==> src/rtl/rect_raster_if.sv <==
// Handshake bundle between a rectangle requester and rect_raster.
//   master: drives start/geometry/colour/mode and the framebuffer ready.
//   slave : the rasteriser; presents pixels (x_out/y_out/c_out/plot) and status.
interface rect_raster_if #(
  parameter int unsigned XW = 8,
  parameter int unsigned YW = 7,
  parameter int unsigned SW = 5,
  parameter int unsigned CW = 3
);
  logic          start;
  logic [XW-1:0] x_in;
  logic [YW-1:0] y_in;
  logic [SW-1:0] width;
  logic [SW-1:0] height;
  logic [CW-1:0] c_in;
  logic [1:0]    mode;
  logic          ready;
  logic [XW-1:0] x_out;
  logic [YW-1:0] y_out;
  logic [CW-1:0] c_out;
  logic          plot;
  logic          busy;
  logic          done;

  modport master (
    output start, x_in, y_in, width, height, c_in, mode, ready,
    input  x_out, y_out, c_out, plot, busy, done
  );

  modport slave (
    input  start, x_in, y_in, width, height, c_in, mode, ready,
    output x_out, y_out, c_out, plot, busy, done
  );
endinterface

==> src/rtl/rect_raster.sv <==
// Rectangle rasteriser. Walks a WxH rectangle in row-major order and presents one
// pixel per scan position; fill, outline and clear modes; off-screen pixels are
// clipped (they still take one cycle but never plot).
// Ports:
//   clk   - clock, rising edge
//   reset - asynchronous active-low reset
//   bus   - rect_raster_if.slave: start/x_in/y_in/width/height/c_in/mode/ready in,
//           x_out/y_out/c_out/plot/busy/done out
module rect_raster #(
  parameter int unsigned XW       = 8,
  parameter int unsigned YW       = 7,
  parameter int unsigned SW       = 5,
  parameter int unsigned CW       = 3,
  parameter int unsigned SCREEN_W = 160,
  parameter int unsigned SCREEN_H = 120
) (
  input logic          clk,
  input logic          reset,
  rect_raster_if.slave bus
);

  localparam logic [1:0] StIdle = 2'd0;
  localparam logic [1:0] StScan = 2'd1;
  localparam logic [1:0] StDone = 2'd2;

  localparam logic [1:0] ModeOutline = 2'b01;
  localparam logic [1:0] ModeClear   = 2'b10;

  logic [1:0]    state_q, state_d;
  logic [SW-1:0] cx_q, cx_d;
  logic [SW-1:0] cy_q, cy_d;
  logic [SW-1:0] w_q, h_q;
  logic [XW-1:0] x_base_q;
  logic [YW-1:0] y_base_q;
  logic [CW-1:0] c_q;
  logic [1:0]    mode_q;
  logic          latch;

  // One extra bit so a rectangle running past the coordinate range is clipped
  // rather than wrapping back onto the left/top of the screen.
  logic [XW:0] x_sum;
  logic [YW:0] y_sum;
  logic        last_col, last_row;
  logic        candidate, in_bounds, plot_int, advance;

  assign x_sum = (XW+1)'(x_base_q) + (XW+1)'(cx_q);
  assign y_sum = (YW+1)'(y_base_q) + (YW+1)'(cy_q);

  assign last_col  = (cx_q == w_q - SW'(1));
  assign last_row  = (cy_q == h_q - SW'(1));
  assign candidate = (mode_q != ModeOutline) ||
                     (cx_q == '0) || last_col || (cy_q == '0) || last_row;
  assign in_bounds = (x_sum < (XW+1)'(SCREEN_W)) && (y_sum < (YW+1)'(SCREEN_H));
  assign plot_int  = (state_q == StScan) && candidate && in_bounds;
  // A presented pixel stalls until the framebuffer takes it.
  assign advance   = !plot_int || bus.ready;

  always_comb begin
    state_d = state_q;
    cx_d    = cx_q;
    cy_d    = cy_q;
    latch   = 1'b0;
    case (state_q)
      StIdle: begin
        if (bus.start) begin
          latch   = 1'b1;
          cx_d    = '0;
          cy_d    = '0;
          state_d = (bus.width != '0 && bus.height != '0) ? StScan : StDone;
        end
      end
      StScan: begin
        if (advance) begin
          if (last_col) begin
            cx_d = '0;
            if (last_row) begin
              cy_d    = '0;
              state_d = StDone;
            end else begin
              cy_d = cy_q + SW'(1);
            end
          end else begin
            cx_d = cx_q + SW'(1);
          end
        end
      end
      StDone:  state_d = StIdle;
      default: state_d = StIdle;
    endcase
  end

  always_ff @(posedge clk or negedge reset) begin
    if (!reset) begin
      state_q  <= StIdle;
      cx_q     <= '0;
      cy_q     <= '0;
      w_q      <= '0;
      h_q      <= '0;
      x_base_q <= '0;
      y_base_q <= '0;
      c_q      <= '0;
      mode_q   <= '0;
    end else begin
      state_q <= state_d;
      cx_q    <= cx_d;
      cy_q    <= cy_d;
      if (latch) begin
        x_base_q <= bus.x_in;
        y_base_q <= bus.y_in;
        w_q      <= bus.width;
        h_q      <= bus.height;
        c_q      <= bus.c_in;
        mode_q   <= bus.mode;
      end
    end
  end

  assign bus.x_out = x_sum[XW-1:0];
  assign bus.y_out = y_sum[YW-1:0];
  assign bus.c_out = (state_q == StScan && mode_q != ModeClear) ? c_q : '0;
  assign bus.plot  = plot_int;
  assign bus.busy  = (state_q == StScan) || (state_q == StDone);
  assign bus.done  = (state_q == StDone);

endmodule
==> src/flat_wrapper.sv <==
// flat-port wrapper written by rule: the top's interface ports become plain ports
module rect_raster_flat 
#(
  parameter int unsigned XW       = 8,
  parameter int unsigned YW       = 7,
  parameter int unsigned SW       = 5,
  parameter int unsigned CW       = 3,
  parameter int unsigned SCREEN_W = 160,
  parameter int unsigned SCREEN_H = 120
)
  (clk, reset, bus_start, bus_x_in, bus_y_in, bus_width, bus_height, bus_c_in, bus_mode, bus_ready, bus_x_out, bus_y_out, bus_c_out, bus_plot, bus_busy, bus_done);
  rect_raster_if #(.XW(XW), .YW(YW), .SW(SW), .CW(CW)) bus_i ();
  input logic clk;
  input logic reset;
  input wire logic [$bits(bus_i.start)-1:0] bus_start;
  input wire logic [$bits(bus_i.x_in)-1:0] bus_x_in;
  input wire logic [$bits(bus_i.y_in)-1:0] bus_y_in;
  input wire logic [$bits(bus_i.width)-1:0] bus_width;
  input wire logic [$bits(bus_i.height)-1:0] bus_height;
  input wire logic [$bits(bus_i.c_in)-1:0] bus_c_in;
  input wire logic [$bits(bus_i.mode)-1:0] bus_mode;
  input wire logic [$bits(bus_i.ready)-1:0] bus_ready;
  output wire logic [$bits(bus_i.x_out)-1:0] bus_x_out;
  output wire logic [$bits(bus_i.y_out)-1:0] bus_y_out;
  output wire logic [$bits(bus_i.c_out)-1:0] bus_c_out;
  output wire logic [$bits(bus_i.plot)-1:0] bus_plot;
  output wire logic [$bits(bus_i.busy)-1:0] bus_busy;
  output wire logic [$bits(bus_i.done)-1:0] bus_done;
  assign bus_i.start = bus_start;
  assign bus_i.x_in = bus_x_in;
  assign bus_i.y_in = bus_y_in;
  assign bus_i.width = bus_width;
  assign bus_i.height = bus_height;
  assign bus_i.c_in = bus_c_in;
  assign bus_i.mode = bus_mode;
  assign bus_i.ready = bus_ready;
  assign bus_x_out = bus_i.x_out;
  assign bus_y_out = bus_i.y_out;
  assign bus_c_out = bus_i.c_out;
  assign bus_plot = bus_i.plot;
  assign bus_busy = bus_i.busy;
  assign bus_done = bus_i.done;
  rect_raster #(.XW(XW), .YW(YW), .SW(SW), .CW(CW), .SCREEN_W(SCREEN_W), .SCREEN_H(SCREEN_H)) u_core (.clk(clk), .reset(reset), .bus(bus_i));
endmodule
==> config.mk <==
export PLATFORM = ihp-sg13g2
export DESIGN_NAME = rect_raster_flat
export DESIGN_NICKNAME = d
export VERILOG_FILES = /design/src/rtl/rect_raster_if.sv /design/src/rtl/rect_raster.sv /design/src/flat_wrapper.sv
export SDC_FILE = /design/constraint.sdc
export NUM_CORES = 1
export LEC_CHECK = 0
export ABC_AREA = 1
export BUFFER_PORTS_ARGS = -buffer_cell sg13g2_buf_1
export CELL_PAD_IN_SITES_DETAIL_PLACEMENT = 2
export CELL_PAD_IN_SITES_GLOBAL_PLACEMENT = 2
export CORE_MARGIN = 20
export CORE_UTILIZATION = 30
export CTS_CLUSTER_DIAMETER = 120
export CTS_CLUSTER_SIZE = 4
export DETAILED_ROUTE_END_ITERATION = 12
export PLACE_DENSITY_LB_ADDON = 0.05
export SYNTH_ARGS = -nofsm -noshare
export SYNTH_HDL_FRONTEND = slang
export SYNTH_SLANG_ARGS = --single-unit
==> constraint.sdc <==
create_clock -name clk -period 1.3 [get_ports clk]
set_input_delay 0.065 -clock clk [delete_from_list [all_inputs] [get_ports clk]]
set_output_delay 0.065 -clock clk [all_outputs]
set_load 0.05 [all_outputs]
==> results of run 1 <==
-- where the power goes --
part / switching, mW / internal, mW
sequential: 0.236 / 2.49
combinational: 2.21 / 1.77
clock: 0.328 / 0.269
total: 2.78 / 4.53
-- cells in the final DEF (no fill, tap or decap), types with 5 or more instances in the layout --
master and count:
nand4_1 7, mux2_1 18, dfrbpq_1 36, o21ai_1 12
dfrbpq_2 6, nand2_1 44, dlygate4sd3_1 9, xor2_1 12
buf_2 19, nor2_2 7, nor2_1 23, buf_1 136
buf_4 16, a21oi_1 10, nor3_1 5, nand3_1 12
nand2_2 26, a21oi_2 6, buf_8 13, xnor2_1 17
inv_1 37
-- worst max path at each step --
stage,slack [ns],depth (start not counted),endpoint
after floorplan,-0.32,13,u_core.cy_q[0]
after CTS,-0.30,13,bus_plot
after detailed placement,-0.38,14,u_core.state_q[0]
after global routing,-0.44,16,u_core.cy_q[3]
after global placement,-0.33,15,u_core.state_q[0]
final,-0.27,16,u_core.cy_q[3]
-- cells by family (layout without fill, tap and decap cells) --
family,Yosys count,count (layout),synth area share
simple gates,143,143,0.267
mux,18,18,0.0717
xor+xnor,29,29,0.0925
buf+inv,40,234,0.0518
compound gates,29,29,0.0650
flops,42,42,0.452
-- worst min-delay path: stages --
cell and delay [ns]:
buf_1 0.06, nor2_1 0.06, a21oi_1 0.03
-- per-stage QoR --
step                 util  setup slack (ns)  setup TNS, ns
global placement    0.399            -0.334          -3.41
finish              0.450            -0.265          -3.91
CTS                 0.434            -0.303          -4.22
floorplan               -            -0.317          -3.60
global route        0.450            -0.436          -7.14
detailed placement  0.399            -0.379          -4.00
-- area by class of cell --
cell class | count | area (um2) | share of cell area
Clock buffer | 9 | 131 | 0.0202
Multi-Input combinational cell | 219 | 2340 | 0.360
Inverter | 35 | 198 | 0.0305
Timing Repair Buffer | 184 | 1710 | 0.265
Sequential cell | 42 | 2070 | 0.319
Clock inverter | 6 | 32.7 | 0.00504
-- state kept, by name, summed over array words and instances (netlist names) --
name	cells
u_core.c_q	3
u_core.cx_q	5
u_core.cy_q	5
u_core.h_q	5
u_core.mode_q	2
u_core.state_q	2
u_core.w_q	5
u_core.x_base_q	8
u_core.y_base_q	7
-- what timing repair did --
| item | 4_1_cts | 5_1_grt |
|---|---|---|
| setup buffers | 21 | 11 |
| setup endpoints to repair | 23 | 25 |
| pin swaps | 8 | 9 |
| resized for setup | 41 | 17 |
| endpoints found under the hold margin | 2 | 7 |
| hold buffers | 2 | 7 |
| cloned | 0 | 0 |
-- routing by layer --
metal	track usage	part of all wire
Metal2	0.158	0.55
Metal3	0.105	0.44
Metal4	0	0.0032
Metal5	0	0
==> flow_summary.yaml, run 1 <==
pwr:
  leakagePower_nw: 516
  peakVddDrop_v: 0.0140
  power_mw: 7.31
  p_per_area_nw_per_um2: 1130
setup_path:
  cp.arrival_ns: 1.67
  crit_top_cell: "nand2_2"
  start_kind: "flip-flop"
  reg2reg_from: "u_core.cx_q[1]"
  max_stage_delay_ns: 0.20
  crit_start: "u_core.cx_q[1]"
  path_cells: "buf_2 -> nand2_2 -> inv_2 -> a21oi_2 -> nand2_2 -> nand3_1 -> nand2_2 -> nand2_2 -> nand4_1 -> a21oi_2 -> nand3_1 -> buf_4 -> nand3_1 -> buf_4 -> nand2_1 -> nand2_1"
  required_ns: 1.41
  crit_path_top_delay_cell: "dfrbpq_2"
  crit_family: "simple AND/OR/NAND/NOR gates"
  path_buf_inv: 4
  regToRegEndpoint: "u_core.cy_q[3]"
  reg2reg_depth: 16
  critPathKind: "reg2reg"
  cp_max_fo: 5
  cp-end-kind: "flip-flop"
  reg2reg_slack_ns: -0.27
clocking:
  path_clk_slew_ns: 0.05
  cts_sinks: 42
  htree_levels: 3
  insertion_delay_ns: 0.23
  clock_path_buffers: 2
  cts_root_buffer: "buf_4"
  cts_tree: "built"
  numCtsBuffers: 9
detailed_routing:
  ant_nets: 0
  wl_per_cell_um: 24.5
  viasPerCell: 5.16
  wl_metal3_um: 5370
  wl_metal2_um: 6740
  dr_wl_metal4_um: 39
  initialDrtViolationCount: 99
  wirelength_um: 12100
  vias: 2552
  drc: 0
  drt_pre_antenna_iters: 4
floorplan:
  core_um2: 14400
  start_util: 0.316
  io_pins: 55
  die_h_um: 163
  die_x_um: 163
  tapCellCount: 0
  die_area_um2: 26600
  rows: 31
sta:
  fmax_mhz: 639
  setup_ws_ns: -0.265
  final_hold_viol_count: 0
  fin_crit_ns: 1.57
  worst_pin_slew_ns: 0.250
  hold_ws_ns: 0.0194
  rsz0062_at_grt: "yes"
  finalSetupViolations: 20
  relSlewSlack: 0.900
  slew_violations: 0
  finClkSkew_ns: 0.0108
  drv_fanout: 0
  final.period_utilization: 1.20
cells_and_area:
  area_growth_pct: 42.3
  drive_above_1_share: 0.206
  diodes: 0
  final_nets: 525
  instances_no_fill: 495
  nFillCells: 1000
  final_area_um2: 6480
placement:
  io_buffers: 54
  postPlaceCellArea_um2: 5750
  dp.cells: 446
  place_congestion: 0.526
  dp_hpwl_um: 9420
synthesis:
  synth_cells: 301
  synth_area_um2: 4550
  ys_top_cells_by_area: "dfrbpq_1 45%, nand2_1 9.1%, mux2_1 7.2%"
  ys_seq_elements: 42
  yosysUniqueCellTypes: 27
  synth-seq-area-share: 0.452
  ys.flop_type: "dfrbpq_1"
  yosysTopAreaCell: "dfrbpq_1"
  yosysMostFrequentCell: "nand2_1"
  avgSynthCellArea_um2: 15.1
  yosys_warnings: 1
  yosysTopAreaCellShare: 0.452
  synth_common_cells: "57 x nand2_1, 42 x dfrbpq_1, 34 x inv_1"
  syn-num-nets: 335
grt:
  track_usage: 0.0642
  antenna_found_initial: 0
  grt_max_degree: 9
  grt_pass1_wl_um: 19100
  grt_pass1_vias: 2946
  gr-total-overflow: 0
worst_hold_path:
  hold-path-cell-count: 3
  holdPathEnd: "u_core.w_q[2]"
  worstHoldPathType: "in2reg"
  hp-start: "bus_width[2]"
outcome:
  failed_checks: "setup timing"
  status: "complete, but fails checks"
run:
  maxCapViolCount: 0
Note: power is estimated with default switching activity, not from simulation.
==> run 2, diff against run 1 <==
Clock period 1.3 ns to 1.6 ns, I/O delays scaled along.
==> run 2 against run 1 <==
  * Non-clock buffer count fell by 71
  * Wire length fell by 9.2%
  * Clock power fell by 17%
  * Die area did not move
  * Critical path depth fell by 3
  * Hold slack improved by 0.0054 ns
  * Total power fell by 25%
  * The flow now finishes without violations
  * Combinational power fell by 32%
  * Via count fell by 11%
  * Final cell count fell by 14%
  * Critical path type is now reg2out
==> flow_summary.yaml, run 2 (synthesis gave the netlist of run 1 again) <==
placement:
  place_congestion: 0.536
  dp_hpwl_um: 8480
  io_buffers: 54
clocking:
  hold_buffers: 0
  cts_root_buffer: "buf_4"
  clock_path_buffers: 2
  insertion_delay_ns: 0.23
  htree_levels: 3
  numCtsBuffers: 9
  path_clk_slew_ns: 0.05
  cts_sinks: 42
  cts_tree: "built"
detailed_routing:
  wl_per_cell_um: 26.0
  viasPerCell: 5.37
  drt_pre_antenna_iters: 4
  drc: 0
  ant_nets: 0
  vias: 2278
  initialDrtViolationCount: 84
  wirelength_um: 11000
setup_path:
  path_cells: "inv_2 -> nand2_2 -> a21oi_2 -> buf_1 -> buf_1 -> buf_1 -> buf_1 -> buf_1 -> buf_1 -> buf_1 -> buf_1 -> xor2_1 -> buf_8"
  cp.arrival_ns: 1.49
  critPathKind: "reg2out"
  start_kind: "flip-flop"
  cp-end-kind: "primary output"
  max_stage_delay_ns: 0.22
  crit_family: "buffers and inverters"
  crit_path_top_delay_cell: "dfrbpq_2"
  cp_max_fo: 5
  crit_top_cell: "buf_1"
  path_buf_inv: 10
  required_ns: 1.52
  reg2reg_slack_ns: 0.07
sta:
  fmax_mhz: 638
  drv_fanout: 0
  worst_pin_slew_ns: 0.302
  final_hold_viol_count: 0
  fin_crit_ns: 1.57
  rsz0062_at_grt: "yes"
  slew_violations: 0
  final.period_utilization: 0.979
  finClkSkew_ns: 0.00723
  finalSetupViolations: 0
  relSlewSlack: 0.879
  finalSetupTns_ns: 0
grt:
  gr-total-overflow: 0
  antenna_found_initial: 0
  track_usage: 0.0551
  grt_pass1_vias: 2556
  grt_pass1_wl_um: 16300
  grt_max_degree: 9
cells_and_area:
  final_nets: 454
  final_common_cell: "buf_1"
  post-route-util: 0.396
  drive_above_1_share: 0.189
  top_regs: "u_core.x_base_q (8), u_core.y_base_q (7)"
  layout.cells.most_common_list: "100 x buf_1, 42 x nand2_1, 38 x inv_1"
  regMostFlops: "u_core.x_base_q"
  largest_reg_flops: 8
  area_growth_pct: 25.2
  diodes: 0
pwr:
  peakVddDrop_v: 0.00872
  leakagePower_nw: 553
  p_per_area_nw_per_um2: 959
floorplan:
  die_x_um: 163
  die_area_um2: 26600
  io_pins: 55
  die_h_um: 163
  start_util: 0.316
  core_um2: 14400
  rows: 31
  tapCellCount: 0
outcome:
  status: "completed"
worst_hold_path:
  worstHoldPathType: "in2reg"
run:
  maxCapViolCount: 0
==> run 2: tightest hold or removal path: cells and delay by family <==
family	cells	cell delay (ns)
and+or+nand+nor	1	0.06
buffers and inverters	1	0.05
AOI/OAI and AO/OA	1	0.03
==> run 2: path summary, 6_finish.rpt <==
check / cells after the start / startpoint / end
worst min-delay path: 3 / bus_y_in[1] / u_core.y_base_q[1]
min in group asynchronous: 1 / reset / u_core.y_base_q[3]
worst max-delay path: 13 / u_core.cx_q[1] / bus_x_out[2]
worst min register to register: 2 / u_core.mode_q[1] / u_core.mode_q[1]
worst max register to register: 15 / u_core.cx_q[1] / u_core.cx_q[0]
max in group asynchronous: 2 / reset / u_core.state_q[0]
==> run 2: layout make-up <==
class / instances / area, um2
inverters: 35 / 196
repair buffers: 113 / 933
clock buffers: 9 / 131
multi-input cells: 219 / 2330
clock inverters: 6 / 32.7
flip-flops and latches: 42 / 2080
fillers: 1030 / 8700
==> run 2: metal layers <==
metal   wire (um)  track usage  up-vias
Metal5          0            0        -
Metal4         59            0        0
Metal3       5580        0.104       13
Metal2       5390        0.117     1020
Metal1          -            -     1245
==> run 2: through the flow <==
step	hold slack, ns	instance area [um2]	setup slack, ns	total power, mW	std cells
2_1_floorplan	0.177	4560	-0.0169	3.99	301
3_3_place_gp	0.256	5140	0.0617	4.64	378
3_5_place_dp	0.261	5140	-0.0598	4.66	378
4_1_cts	0.0156	5330	0.00213	5.19	394
5_1_grt	0.0138	5700	-0.0967	5.83	424
6_report	0.0248	5700	0.0332	5.46	424
==> run 2: repair_timing <==
item	in CTS	in global routing
setup buffers	1	31
setup endpoints to repair	14	16
pin swaps	1	15
endpoints found under the hold margin	0	0
resized for setup	6	39
==> run 2: power by group <==
part | switching [mW] | internal, mW
clock | 0.276 | 0.219
sequential | 0.224 | 2.03
combinational | 1.66 | 1.05
total | 2.16 | 3.31
==> run 3, diff against run 2 <==
Settings changed: MAX_ROUTING_LAYER set to Metal4.
==> run 3 against run 2 <==
  * Hold slack better by 0.00091 ns
  * Total power decreased by 0.21%
  * Sequential power barely moved
  * Non-clock buffer count unchanged
  * Die area unchanged
  * Critical path depth unchanged
  * Via count up 0.22%
  * Clock skew fell by 0.00073 ns
  * Flip-flop and latch count unchanged
  * Worst setup slack improved by 0.0021 ns
  * First-iteration DRC count down 23%
  * Global-route usage is 2.2 points higher
==> flow_summary.yaml, run 3 (synthesis gave the netlist of run 1 again) <==
sta:
  fin_crit_ns: 1.56
  finalSetupViolations: 0
  slew_violations: 0
  drv_fanout: 0
  final.period_utilization: 0.978
  worst_pin_slew_ns: 0.316
  setup_ws_ns: 0.0352
  relSlewSlack: 0.874
  fmax_mhz: 639
  finClkSkew_ns: 0.00650
  hold_ws_ns: 0.0258
  final_hold_viol_count: 0
  rsz0062_at_grt: "yes"
cells_and_area:
  top_regs: "u_core.x_base_q (8), u_core.y_base_q (7)"
  drive_above_1_share: 0.189
  layout.cells.most_common_list: "100 x buf_1, 42 x nand2_1, 38 x inv_1"
  regMostFlops: "u_core.x_base_q"
  nFillCells: 1030
  diodes: 0
  area_growth_pct: 25.2
  largest_reg_flops: 8
  instances_no_fill: 424
  final_common_cell: "buf_1"
  final_area_um2: 5700
  final_nets: 454
detailed_routing:
  wirelength_um: 11000
  vias: 2283
  ant_nets: 0
  drt_pre_antenna_iters: 4
  viasPerCell: 5.38
  initialDrtViolationCount: 65
  wl_per_cell_um: 26.0
  drc: 0
clocking:
  htree_levels: 3
  numCtsBuffers: 9
  path_clk_slew_ns: 0.05
  insertion_delay_ns: 0.23
  clock_path_buffers: 2
  cts_tree: "built"
  cts_sinks: 42
  cts_root_buffer: "buf_4"
pwr:
  clock_power_share: 0.090
  p_per_area_nw_per_um2: 957
  power_mw: 5.45
  pwr-share-comb: 0.496
  power_switching_mw: 2.15
  swShare: 0.393
  pwr-share-seq: 0.414
  peakVddDrop_v: 0.00873
  leakagePower_nw: 553
  power.internal_mw: 3.31
setup_path:
  crit_family: "buffers and inverters"
  cp-end-kind: "primary output"
  critPathKind: "reg2out"
  path_cells: "inv_2 -> nand2_2 -> a21oi_2 -> buf_1 -> buf_1 -> buf_1 -> buf_1 -> buf_1 -> buf_1 -> buf_1 -> buf_1 -> xor2_1 -> buf_8"
  cp_max_fo: 5
  crit_top_cell: "buf_1"
  start_kind: "flip-flop"
  max_stage_delay_ns: 0.22
  cp.arrival_ns: 1.48
  required_ns: 1.52
  path_buf_inv: 10
  crit_path_top_delay_cell: "dfrbpq_2"
floorplan:
  io_pins: 55
  rows: 31
  start_util: 0.316
  core_um2: 14400
  tapCellCount: 0
  die_h_um: 163
  die_x_um: 163
  die_area_um2: 26600
placement:
  place_congestion: 0.666
  dp_hpwl_um: 8480
  pre_cts_ws_ns: -0.0598
  postPlaceCellArea_um2: 5140
  dp.cells: 378
  io_buffers: 54
grt:
  track_usage: 0.0767
  grt_pass1_vias: 2580
  grt_max_degree: 9
  antenna_found_initial: 0
  grt_pass1_wl_um: 16400
  gr-total-overflow: 0
outcome:
  status: "completed"
worst_hold_path:
  worstHoldPathType: "in2reg"
run:
  maxCapViolCount: 0
## run 3: final timing paths
kind	cells past startpoint	endpoint	start	slack (ns)
max	13	bus_x_out[2]	u_core.cx_q[1]	0.04
min	3	u_core.y_base_q[1]	bus_y_in[1]	0.03
max reg2reg	15	u_core.cx_q[0]	u_core.cx_q[1]	0.06
min reg2reg	2	u_core.mode_q[1]	u_core.mode_q[1]	0.32
max in group asynchronous	2	u_core.state_q[0]	reset	1.00
min in group asynchronous	1	u_core.y_base_q[3]	reset	0.22
## run 3: power groups by stage
stage	clock network [mW]	logic (mW)	registers (mW)
finish	0.491	2.71	2.26
global route	0.553	2.97	2.30
CTS	0.508	2.42	2.26
detailed placement	0	2.39	2.27
global placement	0	2.37	2.26
floorplan	0	1.79	2.20
## run 3: area by class of cell
type / instances / area, um2 / share of cell area
inverters: 35 / 196 / 0.0344
flip-flops and latches: 42 / 2080 / 0.365
clock inverters: 6 / 32.7 / 0.00573
clock buffers: 9 / 131 / 0.0229
multi-input cells: 219 / 2330 / 0.408
repair buffers: 113 / 933 / 0.164
## run 3: metal layers
metal	wire [um]	track usage	vias up	part of all wire
Metal3	5590	0.104	5	0.51
Metal5	0	-	-	0
Metal2	5410	0.118	1031	0.49
Metal4	36	0	0	0.0033
Metal1	-	-	1247	-
## run 3: timing repair
action                     in CTS  in global routing
setup buffers                   1                 31
setup endpoints to repair      14                 16
gates resized for setup         6                 39
hold buffers                    0                  0
pin swaps                       1                 15
## run 3: worst register-to-register path: stages, from the launching register on
cell and delay, ns:
dfrbpq_2 0.22, buf_1 0.09, xnor2_1 0.12, nor2_1 0.08
a21oi_1 0.06, nor2_2 0.07, nand3_1 0.12, nand3_1 0.07
nand2_2 0.06, a21oi_2 0.07, nand3_1 0.09, buf_4 0.10
nand2_2 0.05, buf_8 0.10, nand2_2 0.04, o21ai_1 0.06
## run 3: per-stage QoR
stage	util	TNS, ns
2_1_floorplan	-	-0.0843
5_1_grt	0.396	-0.525
3_5_place_dp	0.357	-0.156
6_report	0.396	0
3_3_place_gp	0.357	0
4_1_cts	0.370	0
